===== config.mk =====
export PLATFORM = ihp-sg13g2
export DESIGN_NAME = sprite_animator
export DESIGN_NICKNAME = d
export VERILOG_FILES = /design/src/rtl/sprite_pkg.sv /design/src/rtl/sprite_anim_seq.sv /design/src/rtl/sprite_animator.sv
export SDC_FILE = /design/constraint.sdc
export NUM_CORES = 1
export LEC_CHECK = 0
export ABC_CLOCK_PERIOD_IN_PS = 6800
export BUFFER_PORTS_ARGS = -buffer_cell sg13g2_buf_2
export CORE_ASPECT_RATIO = 1.1
export CORE_MARGIN = 22
export CORE_UTILIZATION = 50
export CTS_CLUSTER_DIAMETER = 40
export DETAILED_ROUTE_END_ITERATION = 8
export PLACE_DENSITY = 0.8
export SYNTH_ARGS = -nofsm -noshare
export SYNTH_HDL_FRONTEND = slang
export SYNTH_HIERARCHICAL = 1
export SYNTH_SLANG_ARGS = --single-unit

===== constraint.sdc =====
create_clock -name vga_clk -period 6.8 [get_ports vga_clk]
set_clock_uncertainty 0.2 [all_clocks]
set_input_delay 1.02 -clock vga_clk [delete_from_list [all_inputs] [get_ports vga_clk]]
set_output_delay 1.02 -clock vga_clk [all_outputs]
set_load 0.1 [all_outputs]

===== src/rtl/sprite_pkg.sv =====
// Shared types and widths for the sprite renderer and its animation sequencer.
package sprite_pkg;

  typedef enum logic [1:0] {
    IDLE = 2'd0,
    PLAY = 2'd1,
    DONE = 2'd2
  } sprite_state_t;

  localparam int PIX_W    = 4;
  localparam int COORD_W  = 10;
  localparam int SCOORD_W = 11;

  // Counter width that stays legal (>= 1 bit) when the count is 1.
  function automatic int cnt_w(input int n);
    return (n > 1) ? $clog2(n) : 1;
  endfunction

endpackage


===== src/rtl/sprite_anim_seq.sv =====
// Animation sequencer: steps through sprite frames every ANIM_DIV video frames,
// one-shot or looping, restartable at any time by anim_start.
module sprite_anim_seq
  import sprite_pkg::*;
#(
  parameter int FRAMES   = 4,
  parameter int ANIM_DIV = 8,
  localparam int FRAME_W = cnt_w(FRAMES)
) (
  input  logic               clk,
  input  logic               rst_n,
  input  logic               frame_tick,
  input  logic               anim_start,
  input  logic               anim_loop,
  output logic [FRAME_W-1:0] cur_frame,
  output logic               anim_done
);

  localparam int DIV_W = cnt_w(ANIM_DIV);
  localparam logic [1:0] S_IDLE = IDLE;
  localparam logic [1:0] S_PLAY = PLAY;
  localparam logic [1:0] S_DONE = DONE;

  logic [1:0]       state;
  logic [DIV_W-1:0] div;

  // NOTE: state registers use non-blocking assignments so every flop samples pre-edge values.
  always_ff @(posedge clk or negedge rst_n) begin
    if (!rst_n) begin
      state     <= S_IDLE;
      div       <= '0;
      cur_frame <= '0;
    end else if (anim_start) begin
      state     <= S_PLAY;
      div       <= '0;
      cur_frame <= '0;
    end else if (state == S_PLAY && frame_tick) begin
      if (div == DIV_W'(ANIM_DIV - 1)) begin
        div <= '0;
        // anim_loop only matters at the wrap point; DONE keeps the last frame.
        if (cur_frame == FRAME_W'(FRAMES - 1)) begin
          if (anim_loop) cur_frame <= '0;
          else           state     <= S_DONE;
        end else begin
          cur_frame <= cur_frame + FRAME_W'(1);
        end
      end else begin
        div <= div + DIV_W'(1);
      end
    end
  end

  assign anim_done = (state == S_DONE);

endmodule


===== src/rtl/sprite_animator.sv =====
// Multi-frame sprite renderer: beam position -> sprite ROM address -> keyed, registered RGB.
// Optional SPRITE_VFLIP_EN adds a flip_v input for vertical mirroring.
module sprite_animator
  import sprite_pkg::*;
#(
  parameter int SPR_W      = 30,
  parameter int SPR_H      = 30,
  parameter int FRAMES     = 4,
  parameter int IDX_W      = 3,
  parameter int ANIM_DIV   = 8,
  parameter int TRANSP_IDX = 0,
  localparam int ADDR_W    = $clog2(FRAMES * SPR_W * SPR_H),
  localparam int FRAME_W   = cnt_w(FRAMES)
) (
  input  logic               vga_clk,
  input  logic               reset_n,
  input  logic [COORD_W-1:0] pos_x,
  input  logic [COORD_W-1:0] pos_y,
  input  logic [COORD_W-1:0] draw_x,
  input  logic [COORD_W-1:0] draw_y,
  input  logic               blank,
  input  logic               frame_tick,
  input  logic               flip_h,
`ifdef SPRITE_VFLIP_EN
  input  logic               flip_v,
`endif
  input  logic               anim_start,
  input  logic               anim_loop,
  output logic [ADDR_W-1:0]  rom_addr,
  input  logic [IDX_W-1:0]   rom_data,
  input  logic [PIX_W-1:0]   pal_red,
  input  logic [PIX_W-1:0]   pal_green,
  input  logic [PIX_W-1:0]   pal_blue,
  output logic [IDX_W-1:0]   pal_index,
  output logic [PIX_W-1:0]   red,
  output logic [PIX_W-1:0]   green,
  output logic [PIX_W-1:0]   blue,
  output logic               pixel_on,
  output logic               anim_done
);

  logic [COORD_W-1:0]  px, py;
  logic                fh;
  logic [FRAME_W-1:0]  cur_frame;
  logic [SCOORD_W-1:0] ox, oy, lx, ly, col, row;
  logic                in_box;
  logic [ADDR_W-1:0]   addr_next;
  logic                in_box_q1, blank_q1, in_box_q2, blank_q2;

  sprite_anim_seq #(
    .FRAMES   (FRAMES),
    .ANIM_DIV (ANIM_DIV)
  ) u_seq (
    .clk        (vga_clk),
    .rst_n      (reset_n),
    .frame_tick (frame_tick),
    .anim_start (anim_start),
    .anim_loop  (anim_loop),
    .cur_frame  (cur_frame),
    .anim_done  (anim_done)
  );

  // Shadows move only at vertical blank so a sprite never tears mid-frame.
`ifdef SPRITE_VFLIP_EN
  logic fv;
  always_ff @(posedge vga_clk or negedge reset_n) begin
    if (!reset_n)        fv <= 1'b0;
    else if (frame_tick) fv <= flip_v;
  end
`endif

  always_ff @(posedge vga_clk or negedge reset_n) begin
    if (!reset_n) begin
      px <= '0;
      py <= '0;
      fh <= 1'b0;
    end else if (frame_tick) begin
      px <= pos_x;
      py <= pos_y;
      fh <= flip_h;
    end
  end

  // Signed 11-bit box arithmetic: a negative origin clips off the left/top edge.
  assign ox = {1'b0, px} - SCOORD_W'(SPR_W / 2);
  assign oy = {1'b0, py} - SCOORD_W'(SPR_H / 2);
  assign lx = {1'b0, draw_x} - ox;
  assign ly = {1'b0, draw_y} - oy;

  assign in_box = !lx[SCOORD_W-1] && (lx < SCOORD_W'(SPR_W)) &&
                  !ly[SCOORD_W-1] && (ly < SCOORD_W'(SPR_H));

  assign col = fh ? SCOORD_W'(SPR_W - 1) - lx : lx;
`ifdef SPRITE_VFLIP_EN
  assign row = fv ? SCOORD_W'(SPR_H - 1) - ly : ly;
`else
  assign row = ly;
`endif

  assign addr_next = ADDR_W'(cur_frame) * ADDR_W'(SPR_W * SPR_H)
                   + ADDR_W'(row) * ADDR_W'(SPR_W) + ADDR_W'(col);

  // NOTE: holding rom_addr outside the box is a clock-enabled flop, not a latch;
  // a missing else is only a latch hazard in combinational logic.
  always_ff @(posedge vga_clk or negedge reset_n) begin
    if (!reset_n) begin
      rom_addr  <= '0;
      in_box_q1 <= 1'b0;
      blank_q1  <= 1'b0;
      in_box_q2 <= 1'b0;
      blank_q2  <= 1'b0;
    end else begin
      if (in_box) rom_addr <= addr_next;
      in_box_q1 <= in_box;
      blank_q1  <= blank;
      in_box_q2 <= in_box_q1;
      blank_q2  <= blank_q1;
    end
  end

  assign pal_index = rom_data;

  always_ff @(posedge vga_clk or negedge reset_n) begin
    if (!reset_n) begin
      red      <= '0;
      green    <= '0;
      blue     <= '0;
      pixel_on <= 1'b0;
    end else if (blank_q2 && in_box_q2 && rom_data != IDX_W'(TRANSP_IDX)) begin
      red      <= pal_red;
      green    <= pal_green;
      blue     <= pal_blue;
      pixel_on <= 1'b1;
    end else begin
      red      <= '0;
      green    <= '0;
      blue     <= '0;
      pixel_on <= 1'b0;
    end
  end

endmodule

; Yosys cells after proc, flatten, opt, wreduce, memory -nomap -nowiden
; Cells that the tools add are included.
[word_totals]
in_bits = 62
elab_cells = 66
reg_bits = 57
[classes]
n_reduce_logical = 14
n_eq_ne = 6
mux = 18
n_addsub = 9
magnitude_cmp = 2
mul = 2
[op_table]
columns = operator, n
row1 = "11-bit by 5-bit < comparator with 1-bit output, second input constant", 2
row2 = 10-bit by 11-bit subtractor with 11-bit output, 2
row3 = "10-bit by 4-bit subtractor with 11-bit output, second input constant", 2
row4 = 2-bit 2-to-1 mux, 10
row5 = 12-bit by 11-bit adder with 12-bit output, 1
row6 = 12-bit adder, 1
row7 = 4-bit 2-to-1 mux, 3
row8 = "11-bit by 4-bit multiplier with 11-bit output, second input constant", 1
row9 = 11-bit 2-to-1 mux, 1
row10 = "5-bit by 11-bit subtractor with 11-bit output, first input constant", 1
row11 = "2-bit by 8-bit multiplier with 10-bit output, second input constant", 1
row12 = 3-bit 2-to-1 mux, 3
row13 = 1-bit logical AND, 6
row14 = 2-bit nonzero test, 3
row15 = "2-bit equality test, second input constant", 2
row16 = 4-bit AND reduction, 1
row17 = "3-bit by 1-bit adder with 3-bit output, second input constant", 1
row18 = "3-bit equality test, second input constant", 1
row19 = "3-bit != test, second input constant", 1
row20 = 3-bit AND reduction, 1
row21 = 3-bit nonzero test, 1
row22 = "2-bit by 1-bit adder with 2-bit output, second input constant", 1
row23 = "2-bit by 1-bit equality test with 1-bit output, second input constant", 1
row24 = 1-bit zero test, 2
row25 = 2 further kinds, 2

; Logic depth before layout (Yosys ltp)
; Gate-level depths: netlist of run 1.
[logic_depth]
ltp_word = 6
mapped_depth = 26

; Modules after synthesis
; The synthesis of run 1 kept the hierarchy.
[modules_own_cells]
columns = module, cells_per_inst, n_inst, area_per_inst_um2
row1 = sprite_animator, 960, 1, 11938.0
row2 = sprite_anim_seq, 38, 1, 658.6

; Worst setup path after synthesis of run 1
; No wires, ideal clock.
[synth_timing]
path_type = input port to flip-flop
start = input draw_y[0]
end = register rom_addr[11]
t_arrival_ps = 3799
stages = 25
setup_slack_ps = 2671
setup_ps = 130
cell_sequence = buf_4 nand2b_2 buf_8 a221oi_1 buf_4 or2_1 buf_4 nand4_1 a221oi_1 o21ai_1 buf_4 or3_1 buf_1 nand2_2 buf_8 mux2_1 a21o_1 a221oi_1 xnor2_1 xor2_1 and3_1 nor3_2 a221oi_1 o21ai_1 o21ai_1
[synth_between]
elab_chain_len = 4
elab_cells_between_ends = 8
[synth_lines]
columns = item, line_no
row1 = "start, declared", sprite_animator.sv:20  ; input logic [COORD_W-1:0] draw_y,
row2 = 10-bit by 11-bit subtractor with 11-bit output (*), sprite_animator.sv:88  ; assign ly = {1'b0, draw_y} - oy;
row3 = 11-bit by 4-bit multiplier with 11-bit output / 1-bit zero test (equally long branches), "sprite_animator.sv:101, sprite_animator.sv:91"
row4 = 12-bit adder / 1-bit logical AND (equally long branches), "sprite_animator.sv:101, sprite_animator.sv:90"
row5 = 12-bit by 11-bit adder with 12-bit output / 1-bit logical AND (equally long branches), "sprite_animator.sv:101, sprite_animator.sv:91"
row6 = "end signal, assigned", sprite_animator.sv:113  ; if (in_box) rom_addr <= addr_next;
row7 = "end, declared", sprite_animator.sv:29  ; output logic [ADDR_W-1:0] rom_addr,
; Mark *: on every way between the ends. The rest lies on a longest branch, timed or not.
; A chain may end at the register's enable or synchronous reset.

; Worst setup path in the final report of run 1
[layout_timing]
start = input draw_y[1]
end = register rom_addr[11]
; Same word-level chain as after synthesis.

==> reports/summary.txt, run 1 <==
Reg clk slew, reported paths: 0.03 ns
Critical path class: in -> reg
Compound-Gate Fraction of Synth Area: 18.9%
Vias: 7185
Clk Latency, worst-skew pair: 0.30 ns
Worst-margin pin slew: 0.659 ns
Final Setup Violations: 0
Metal3 wire len: 11100 um
Num rows: 43
PwrDens: 141 nW/um^2
Nets: 1130
Tap Count: 0
Outcome: finished with violations
Die Width: 195 um
Post-route ant nets: 0
Fmax: 0.218 GHz
Cell count after placement: 1048
# H-tree levels: 4
Syn nets: 1060
P&R area growth vs syn: 8.89%
Fin cells: 1073
Drt first-iter violations: 482
Final slew viol count: 0
Clock tree sinks: 57
Port bufs: 90
XOR/XNOR Fraction of Synth Area: 9.79%
DRC viols: 0
Clock Tree Root: buf_8
Simple-gate area share of the yosys netlist: 33.7%
Core ar.: 24600 um^2
Count leader, synth: nand2_1
Ys flop type: dfrbpq_1
TritonCTS buffer count: 17
Setup tns final: 0 ns
Largest family of logic cells by synthesized area: simple AND/OR/NAND/NOR gates
Metal2 wire length: 13700 um
Period utilization: 67.3%
First-pass GRT wire length: 41400 um
Max cap viols: 0
Max-fanout violation count: 1
Leak: 746 nW
CTS tree: built
Yosys cell types: 37
Violated checks: max-fanout violations
Mux share of post-synthesis cell area: 7.50%
Unrepaired setup endpoints after global routing: no
Antenna violations before repair: 0
Syn Area/Cell: 12.6 um^2
Starting density of the core: 51.3%
Total Wirelength: 25900 um
GP Congestion: 0.561
Worst Setup End Kind: register
Final HPWL DP: 20600 um
WP data arrival: 4.54 ns
Number of synthesized register bits: 57
HP Class: reg -> reg
Minimum clock period: 4.58 ns
Post_cts resized: 0
N_diodes: 0
Mapped cell area: 12600 um^2
Congestion Overflow GR: 0
Post-synthesis sequential area ratio: 22.2%
Most frequent cells after synthesis: nand2_1 (89), nor2_1 (88), o21ai_1 (81), buf_1 (63), xnor2_1 (63)
Largest net degree at the start of global routing: 17
Synth top area cells: dfrbpq_1 (22%), xnor2_1 (7.3%), mux2_1 (7.2%)
Largest area contributor in the netlist: dfrbpq_1
DRT Pass-1 Iters: 4
Peak supply drop: 20.0 mV
Routed Metal4 length: 1060 um
Ratio of cells with drive above 1 in the final layout: 11.3%
Total GRT Usage: 8.29%
Die Footprint: 41100 um^2
Crit-path max FO: 8
Die Span Y: 210 um
Mean routed wirelength per cell: 24.1 um
Num ports: 91
Fin. Hold Viols: 0
Fill cell count: 1442
Ys Warns: 4
Area share of the largest cell type after synthesis: 22.2%
Vias in the first global route: 6816
Synth Instances: 998
Vias per inst: 6.70
Worst endpoint required time: 6.76 ns
Clock Tree Buf Depth: 2
Slew HR: 73.7%
CP startpoint kind: primary input
==> state kept, by name, summed over array words and instances (netlist names), 3 cells and up <==
| register | flops |
|---|---|
| blue | 4 |
| px | 10 |
| red | 4 |
| u_seq/div | 3 |
| green | 4 |
| py | 10 |
| rom_addr | 12 |
==> area by class of cell <==
class / instances / area, um^2 / share of cell area (%)
multi-input cells: 825 / 8800 / 64.2
flip-flops and latches: 57 / 2790 / 20.4
repair buffers: 140 / 1190 / 8.66
clock buffers: 17 / 749 / 5.46
inverters: 27 / 147 / 1.07
clock inverters: 7 / 38.1 / 0.278
==> kinds of logic (layout without fill, tap and decap cells) <==
group	count (synthesis)	in the layout
and+or+nand+nor	465	465
AOI/OAI and AO/OA	224	224
buffers and inverters	116	191
xor gates and xnor gates	85	85
DFF	57	57
muxes	51	51
==> power breakdown <==
group | total (mW) | internal, mW | switching (mW)
Clock | 0.495 | 0.354 | 0.140
Combinational | 0.947 | 0.394 | 0.553
Sequential | 0.491 | 0.477 | 0.0139
==> through the flow <==
stage	total power [mW]	utilization, %	setup slack, ns	instance area (um^2)	hold slack [ns]
2_1_floorplan	1.29	-	2.67	12600	-0.0164
5_1_grt	2.05	55.8	1.93	13700	0.0111
4_1_cts	1.93	55.7	2.31	13700	0.000350
3_3_place_gp	1.41	52.5	2.13	12900	-0.0143
3_5_place_dp	1.43	52.5	2.01	12900	-0.0137
6_report	1.93	55.8	2.22	13700	0.0126
==> layout by cell type, fill, tap and decap left out, drive strengths merged <==
cell | netlist | final
a21oi | 56 | 56
dfrbpq | 57 | 57
inv | 27 | 34
o21ai | 81 | 81
and2 | 34 | 34
and3 | 8 | 8
xor2 | 22 | 22
mux2 | 50 | 50
nor3 | 40 | 40
nand2b | 38 | 38
buf | 89 | 156
nor2b | 31 | 31
a21o | 29 | 29
nand2 | 92 | 92
or3 | 9 | 9
or4 | 6 | 6
or2 | 22 | 22
dlygate4sd3 | 0 | 1
nand4 | 18 | 18
a22oi | 20 | 20
and4 | 11 | 11
xnor2 | 63 | 63
mux4 | 1 | 1
nand3b | 9 | 9
nand3 | 36 | 36
nor2 | 88 | 88
nor4 | 23 | 23
a221oi | 38 | 38
==> metal layers <==
metal,global-route usage [%],part of all wire (%),up-vias
Metal1,-,-,3680
Metal2,21.6,53,3281
Metal3,12.6,43,222
Metal4,0,4.1,2
Metal5,0,0.023,-
==> worst paths after layout <==
path                           start      endpoint  slack [ns]  cells past startpoint
setup / recovery           draw_y[1]  rom_addr[11]        2.22                     20
hold / removal             in_box_q1     in_box_q2        0.01                      0
setup reg to reg               py[1]  rom_addr[11]        2.76                     19
hold reg to reg            in_box_q1     in_box_q2        0.01                      0
max in group asynchronous    reset_n         py[8]        4.80                      4
min in group asynchronous    reset_n        red[1]        0.75                      1
==> worst max-delay path, cell delays in order <==
cell      delay (ns)
buf_2           0.09
nand2b_1        0.17
a221oi_1        0.46
or2_1           0.25
nand4_1         0.14
a221oi_1        0.27
o21ai_1         0.23
o21ai_1         0.24
and2_1          0.19
buf_1           0.18
nor2_1          0.06
mux4_1          0.20
o21ai_1         0.15
nand2_1         0.19
and4_1          0.14
or4_1           0.22
nor2b_1         0.09
a221oi_1        0.11
o21ai_1         0.09
o21ai_1         0.06
==> timing repair <==
item | in CTS | in global routing
endpoints found under the hold margin | 0 | 1
hold buffers | 0 | 1
setup buffers | 0 | 0
Power figures use the tool's default switching activity.
==> run 2: changes to the inputs <==
ABC_CLOCK_PERIOD_IN_PS = 4200   (was 6800)
PLACE_DENSITY = 0.82   (was 0.8)
clock period = 4.2 ns   (was 6.8 ns; I/O delays follow)
==> run 2 against run 1 <==
  * The run still ends with max-fanout violations unresolved
  * Non-clock buffer count rose by 27
  * Design area up 1.5%
  * Cell count up 2.5%
  * Utilization rose by 0.81 points
  * Sequential share of layout area down 0.29 points
  * Total power is 64% higher
  * Critical path depth rose by 1
  * Count of clock-buffer cells in the layout is the same
  * Worst setup slack worse by 1.9 ns
  * Flip-flop and latch count unchanged
  * Global-route usage grew 0.25 points
  * Register-to-register slack worse by 2.3 ns
==> reports/summary.txt, run 2 (same netlist as run 1, synthesis figures left out) <==
Die Span Y: 210 um (unchanged)
Max cap viols: 0 (unchanged)
Total GRT Usage: 8.54% (was 8.29%)
Placed Area: 13100 um^2 (was 12900 um^2)
Post-layout util: 56.6% (was 55.8%)
Vias in the first global route: 6957 (was 6816)
Die Width: 195 um (unchanged)
Top flop regs: rom_addr x12, px x10, py x10 (unchanged)
Switching Share: 37.0% (was 36.6%)
Vias: 7388 (was 7185)
First-pass GRT wire length: 42600 um (was 41400 um)
Cell count after placement: 1074 (was 1048)
Num ports: 91 (unchanged)
Largest net degree at the start of global routing: 17 (unchanged)
Violated checks: max-fanout violations (unchanged)
Worst Setup End Kind: register (unchanged)
Unrepaired setup endpoints after global routing: no (unchanged)
Most frequent cells in the layout: buf_2 (92), nand2_1 (89), nor2_1 (88) (was buf_2 (90), nand2_1 (89), nor2_1 (88))
Crit. Startpoint: draw_y[1] (unchanged)
Leak: 743 nW (was 746 nW)
Post-Place Setup Slack: -0.0240 ns (was 2.01 ns)
Fin. Hold Viols: 0 (unchanged)
Vias per inst: 6.72 (was 6.70)
Port bufs: 90 (unchanged)
Hold path start: in_box_q1 (unchanged)
Outcome: finished with violations (unchanged)
Mean routed wirelength per cell: 24.3 um (was 24.1 um)
WP data arrival: 3.89 ns (was 4.54 ns)
Congestion Overflow GR: 0 (unchanged)
Fin cells: 1100 (was 1073)
Final slew viol count: 0 (unchanged)
GP Congestion: 0.570 (was 0.561)
Total Wirelength: 26700 um (was 25900 um)
Clock Tree Root: buf_8 (unchanged)
Starting density of the core: 51.3% (unchanged)
Worst-margin pin slew: 0.431 ns (was 0.659 ns)
Minimum clock period: 3.92 ns
Clk Latency, worst-skew pair: 0.29 ns (was 0.30 ns)
Drt first-iter violations: 424 (was 482)
P&R area growth vs syn: 10.5% (was 8.89%)
Reg clk slew, reported paths: 0.03 ns (about the same)
PwrDens: 228 nW/um^2 (was 141 nW/um^2)
TritonCTS buffer count: 17 (unchanged)
Most flop-heavy register: rom_addr (unchanged)
Post-route ant nets: 0 (unchanged)
Tap Count: 0 (unchanged)
Clock share of power: 25.5% (was 25.6%)
Ratio of cells with drive above 1 in the final layout: 11.2% (was 11.3%)
Period utilization: 93.3%
DRT Pass-1 Iters: 5 (was 4)
Num rows: 43 (unchanged)
Antenna violations before repair: 0 (unchanged)
Die Footprint: 41100 um^2 (unchanged)
Combinational share of power: 49.5% (was 49.0%)
Worst endpoint required time: 4.18 ns (was 6.76 ns)
Clock tree sinks: 57 (unchanged)
Tot Pwr: 3.17 mW (was 1.93 mW)
Fmax: 0.255 GHz
Crit-path max FO: 8 (unchanged)
HP Class: reg -> reg (unchanged)
Psw: 1.17 mW (was 0.707 mW)
Nets: 1157 (was 1130)
Clock Tree Buf Depth: 2 (unchanged)
Post_cts resized: 0 (unchanged)
Reg2Reg Launch Point: py[2] (was py[1])
# H-tree levels: 4 (unchanged)
Final HPWL DP: 21200 um (was 20600 um)
DRC viols: 0 (unchanged)
Setup tns final: 0 ns (unchanged)
Commonest non-fill, non-tap cell in the layout: buf_2 (unchanged)
CTS tree: built (unchanged)
Slew HR: 82.8% (was 73.7%)
Peak supply drop: 2.48 mV (was 20.0 mV)
Final Setup Violations: 0 (unchanged)
CP startpoint kind: primary input (unchanged)
Max reg flops: 12 (unchanged)
Fill cell count: 1383 (was 1442)
Max-fanout violation count: 1 (unchanged)
Int Pwr: 2.00 mW (was 1.23 mW)
Final worst slack: 0.283 ns (was 2.22 ns)
Final hold slack: 0.00647 ns (was 0.0126 ns)
Core ar.: 24600 um^2 (unchanged)
Critical path class: in -> reg (unchanged)
Design area: 13900 um^2 (was 13700 um^2)
N_diodes: 0 (unchanged)
Sequential Power Share: 25.0% (was 25.4%)
-- run 2: power groups by stage --
stage	logic [mW]	clock network (mW)	registers [mW]
after detailed placement	1.54	0	0.799
final	1.57	0.809	0.794
after CTS	1.55	0.821	0.794
after global routing	1.73	0.843	0.797
after floorplan	1.25	0	0.838
after global placement	1.50	0	0.798
-- run 2: worst paths after layout --
path                            slack, ns      endpoint  cells after the start
worst max-delay path                 0.28  rom_addr[11]                     21
min in group asynchronous            0.39       blue[0]                      1
max in group asynchronous            2.67   rom_addr[9]                      4
worst min-delay path                0.006     in_box_q2                      0
worst min register to register      0.006     in_box_q2                      0
worst max register to register       0.47  rom_addr[11]                     19
-- run 2: area by class of cell --
| cell class | instances | area (um^2) | share of cell area, % |
|---|---|---|---|
| Clock buffer | 17 | 749 | 5.38 |
| Multi-Input combinational cell | 825 | 8800 | 63.2 |
| Inverter | 27 | 147 | 1.06 |
| Sequential cell | 57 | 2790 | 20.1 |
| Clock inverter | 7 | 38.1 | 0.274 |
| Timing Repair Buffer | 167 | 1390 | 9.97 |
-- run 2: what timing repair did --
item,4_1_cts,5_1_grt
endpoints found under the hold margin,1,0
setup buffers,0,1
hold buffers,1,0
setup endpoints to repair,0,2
-- run 2: routing by layer --
layer	vias up	track usage (%)	routed length, um
Metal4	4	0	1200
Metal5	-	0	15
Metal3	269	12.7	11300
Metal1	3758	-	-
Metal2	3357	22.6	14200
-- run 2: critical path, cell delays in order --
cell      delay (ns)
buf_2           0.06
buf_1           0.17
nor2b_2         0.10
a221oi_1        0.20
or2_1           0.21
nand4_1         0.15
a221oi_1        0.26
o21ai_1         0.21
o21ai_1         0.21
and2_1          0.16
buf_1           0.16
nor2_1          0.07
mux4_1          0.21
o21ai_1         0.16
nand2_1         0.19
nor4_1          0.21
or4_1           0.19
nor2b_1         0.12
a221oi_1        0.06
o21ai_1         0.11
o21ai_1         0.05
==> run 3: changes to the inputs <==
ABC_AREA = 1   (was unset)
HOLD_SLACK_MARGIN = 0.15   (was unset)
PLACE_DENSITY = 0.85   (was 0.82)
SYNTH_HIERARCHICAL = unset   (was 1)
==> run 3 against run 2 <==
  * The flow still finishes with violations (max-fanout violations)
  * First-iteration DRC count fell by 39%
  * Worst setup slack better by 0.55 ns
  * Total power grew 6.2%
  * Die area is 23% lower
  * Hold slack improved by 0.14 ns
  * Sequential power decreased by 3.0%
  * Non-clock buffer count decreased by 29
  * Synthesized cell count decreased by 24%
  * Critical path type unchanged
==> reports/summary.txt, run 3 <==
Fmax: 0.297 GHz (was 0.255 GHz)
Num ports: 91 (unchanged)
Clock Tree Buf Depth: 2 (unchanged)
Syn Area/Cell: 11.9 um^2 (was 12.6 um^2)
Total GRT Usage: 8.37% (was 8.54%)
Final hold slack: 0.147 ns (was 0.00647 ns)
Ys flop type: dfrbpq_1 (unchanged)
Die Width: 172 um (was 195 um)
Most frequent cells after synthesis: nand2_1 (184), nand3_1 (116), inv_1 (86), xnor2_1 (64), dfrbpq_1 (57) (was nand2_1 (89), nor2_1 (88), o21ai_1 (81), buf_1 (63), xnor2_1 (63))
Combinational share of power: 53.7% (was 49.5%)
Congestion Overflow GR: 0 (unchanged)
First-pass GRT wire length: 30300 um (was 42600 um)
Minimum clock period: 3.37 ns (was 3.92 ns)
Reg2Reg Launch Point: py[3] (was py[2])
Clock tree sinks: 57 (unchanged)
Ys Warns: 1 (was 4)
Worst-margin pin slew: 0.335 ns (was 0.431 ns)
Yosys cell types: 26 (was 37)
Leak: 494 nW (was 743 nW)
Worst Setup End Kind: register (unchanged)
Max-fanout violation count: 1 (unchanged)
Critical path class: in -> reg (unchanged)
PwrDens: 303 nW/um^2 (was 228 nW/um^2)
Synth Instances: 755 (was 998)
CP max stage cell: o21ai_1 (was a221oi_1)
Port bufs: 90 (unchanged)
Final slew viol count: 0 (unchanged)
Period utilization: 80.1% (was 93.3%)
Slew HR: 86.6% (was 82.8%)
Reg clk slew, reported paths: 0.03 ns (about the same)
Largest net degree at the start of global routing: 17 (unchanged)
Final HPWL DP: 14400 um (was 21200 um)
Total Wirelength: 19300 um (was 26700 um)
Multi-input gate area: 5600 um^2 (was 8800 um^2)
Delay-heaviest family, CP: simple AND/OR/NAND/NOR gates (unchanged)
P&R area growth vs syn: 23.6% (was 10.5%)
Crit-path max FO: 8 (unchanged)
Vias in the first global route: 4842 (was 6957)
Outcome: finished with violations (unchanged)
Max cap viols: 0 (unchanged)
Worst stage delay on the critical path: 0.25 ns (was 0.26 ns)
Post-CTS setup buffers: 0 (unchanged)
Fill cell count: 970 (was 1383)
Int Pwr: 2.00 mW (about the same)
Mean routed wirelength per cell: 21.4 um (was 24.3 um)
Commonest non-fill, non-tap cell in the layout: nand2_1 (was buf_2)
# H-tree levels: 4 (unchanged)
HP Class: reg -> reg (unchanged)
Crit. Startpoint: draw_y[0] (was draw_y[1])
DRT Pass-1 Iters: 5 (unchanged)
Syn nets: 817 (was 1060)
Most frequent cells in the layout: nand2_1 (184), nand3_1 (116), inv_1 (93) (was buf_2 (92), nand2_1 (89), nor2_1 (88))
Mapped cell area: 8990 um^2 (was 12600 um^2)
Num rows: 37 (was 43)
Nets: 958 (was 1157)
CTS hold repair buffers: 31 (was 1)
Psw: 1.37 mW (was 1.17 mW)
Max reg flops: 12 (unchanged)
Die Footprint: 31700 um^2 (was 41100 um^2)
Count leader, synth: nand2_1 (unchanged)
Seq. cell area: 2790 um^2 (unchanged)
Fin. Hold Viols: 0 (unchanged)
Post_cts resized: 0 (unchanged)
Sequential Power Share: 22.8% (was 25.0%)
Largest area contributor in the netlist: dfrbpq_1 (unchanged)
Clock share of power: 23.4% (was 25.5%)
CP startpoint kind: primary input (unchanged)
Clk Latency, worst-skew pair: 0.29 ns (about the same)
Vias: 5067 (was 7388)
Worst endpoint required time: 4.17 ns (was 4.18 ns)
Peak supply drop: 4.59 mV (was 2.48 mV)
Buf+Inv Stages, Crit Path: 3 (unchanged)
Final worst slack: 0.835 ns (was 0.283 ns)
Post-synthesis sequential area ratio: 31.1% (was 22.2%)
Drt first-iter violations: 258 (was 424)
Switching Share: 40.6% (was 37.0%)
Setup tns final: 0 ns (unchanged)
Antenna violations before repair: 0 (unchanged)
Area share of the largest cell type after synthesis: 31.1% (was 22.2%)
Top flop regs: rom_addr x12, px x10, py x10 (unchanged)
Synth top area cells: dfrbpq_1 (31%), nand2_1 (15%), nand3_1 (12%) (was dfrbpq_1 (22%), xnor2_1 (7.3%), mux2_1 (7.2%))
DRC viols: 0 (unchanged)
Most flop-heavy register: rom_addr (unchanged)
Number of synthesized register bits: 57 (unchanged)
WP data arrival: 3.34 ns (was 3.89 ns)
Vias per inst: 5.62 (was 6.72)
Core ar.: 17900 um^2 (was 24600 um^2)
Post-route ant nets: 0 (unchanged)
TritonCTS buffer count: 17 (unchanged)
Starting density of the core: 50.3% (was 51.3%)
Hold path start: py[9] (was in_box_q1)
CTS tree: built (unchanged)
Tap Count: 0 (unchanged)
Violated checks: max-fanout violations (unchanged)
Post-Place Setup Slack: 0.688 ns (was -0.0240 ns)
N_diodes: 0 (unchanged)
Ratio of cells with drive above 1 in the final layout: 17.4% (was 11.2%)
GP Congestion: 0.510 (was 0.570)
Final Setup Violations: 0 (unchanged)
Clock Tree Root: buf_8 (unchanged)
Die Span Y: 185 um (was 210 um)
Unrepaired setup endpoints after global routing: no (unchanged)
run 3: cell count changes in the layout (fill, tap and decap cells not counted), moves of 38 or more:
cell,change
a221oi_1,-38
buf_1,-57
inv_1,+59
mux2_1,-42
nand2_1,+95
nand2_2,+41
nand3_1,+80
nor2_1,-45
o21ai_1,-55
run 3: worst paths after layout:
check | end | slack, ns | depth (start not counted)
worst max-delay path | rom_addr[11] | 0.83 | 32
worst min-delay path | py[9] | 0.15 | 1
worst max register to register | rom_addr[11] | 0.86 | 32
worst min register to register | py[9] | 0.15 | 1
max in group asynchronous | py[6] | 2.64 | 4
min in group asynchronous | red[3] | 0.37 | 1
run 3: cell families (layout without fill, tap and decap cells):
| group | Yosys count | count (layout) | share of synthesized area [%] |
|---|---|---|---|
| mux | 8 | 8 | 1.62 |
| flops | 57 | 57 | 31.1 |
| compound gates | 60 | 60 | 6.32 |
| buf+inv | 103 | 249 | 6.58 |
| simple gates | 451 | 451 | 42.1 |
| xor+xnor | 76 | 76 | 12.3 |
run 3: worst register-to-register path, delay by kind of cell, from the launching register on:
kind,cells,stage delay (ns)
AO/OA/AOI/OAI,1,0.25
XOR/XNOR,1,0.14
buffers and inverters,5,0.79
flip-flops,1,0.18
AND/OR/NAND/NOR,25,1.68
run 3: per-stage QoR:
stage | utilization (%) | total power [mW] | instance area (um^2) | cells
6_report | 62.2 | 3.37 | 11100 | 901
5_1_grt | 62.2 | 3.60 | 11100 | 901
4_1_cts | 62.2 | 3.32 | 11100 | 901
3_5_place_dp | 54.9 | 2.47 | 9810 | 846
3_3_place_gp | 54.9 | 2.42 | 9810 | 846
2_1_floorplan | - | 2.18 | 8990 | 755
run 3: metal layers:
metal / GRT usage, % / wire [um] / up-vias
Metal4: 0.145 / 937 / 0
Metal1: - / - / 2724
Metal2: 23.7 / 11400 / 2191
Metal5: 0 / 0 / -
Metal3: 11.1 / 6970 / 152
run 3: power groups by stage:
stage,Clock (mW),Combinational [mW],Sequential (mW)
after global routing,0.821,2.01,0.772
after global placement,0,1.65,0.775
after detailed placement,0,1.69,0.776
after CTS,0.796,1.76,0.769
after floorplan,0,1.39,0.787
final,0.790,1.81,0.770
run 3: cell type report:
| cell class | instances | share of cell area, % |
|---|---|---|
| clock buffers | 17 | 6.75 |
| clock inverters | 7 | 0.343 |
| inverters | 87 | 4.28 |
| multi-input cells | 595 | 50.5 |
| flip-flops and latches | 57 | 25.1 |
| repair buffers | 138 | 13.0 |
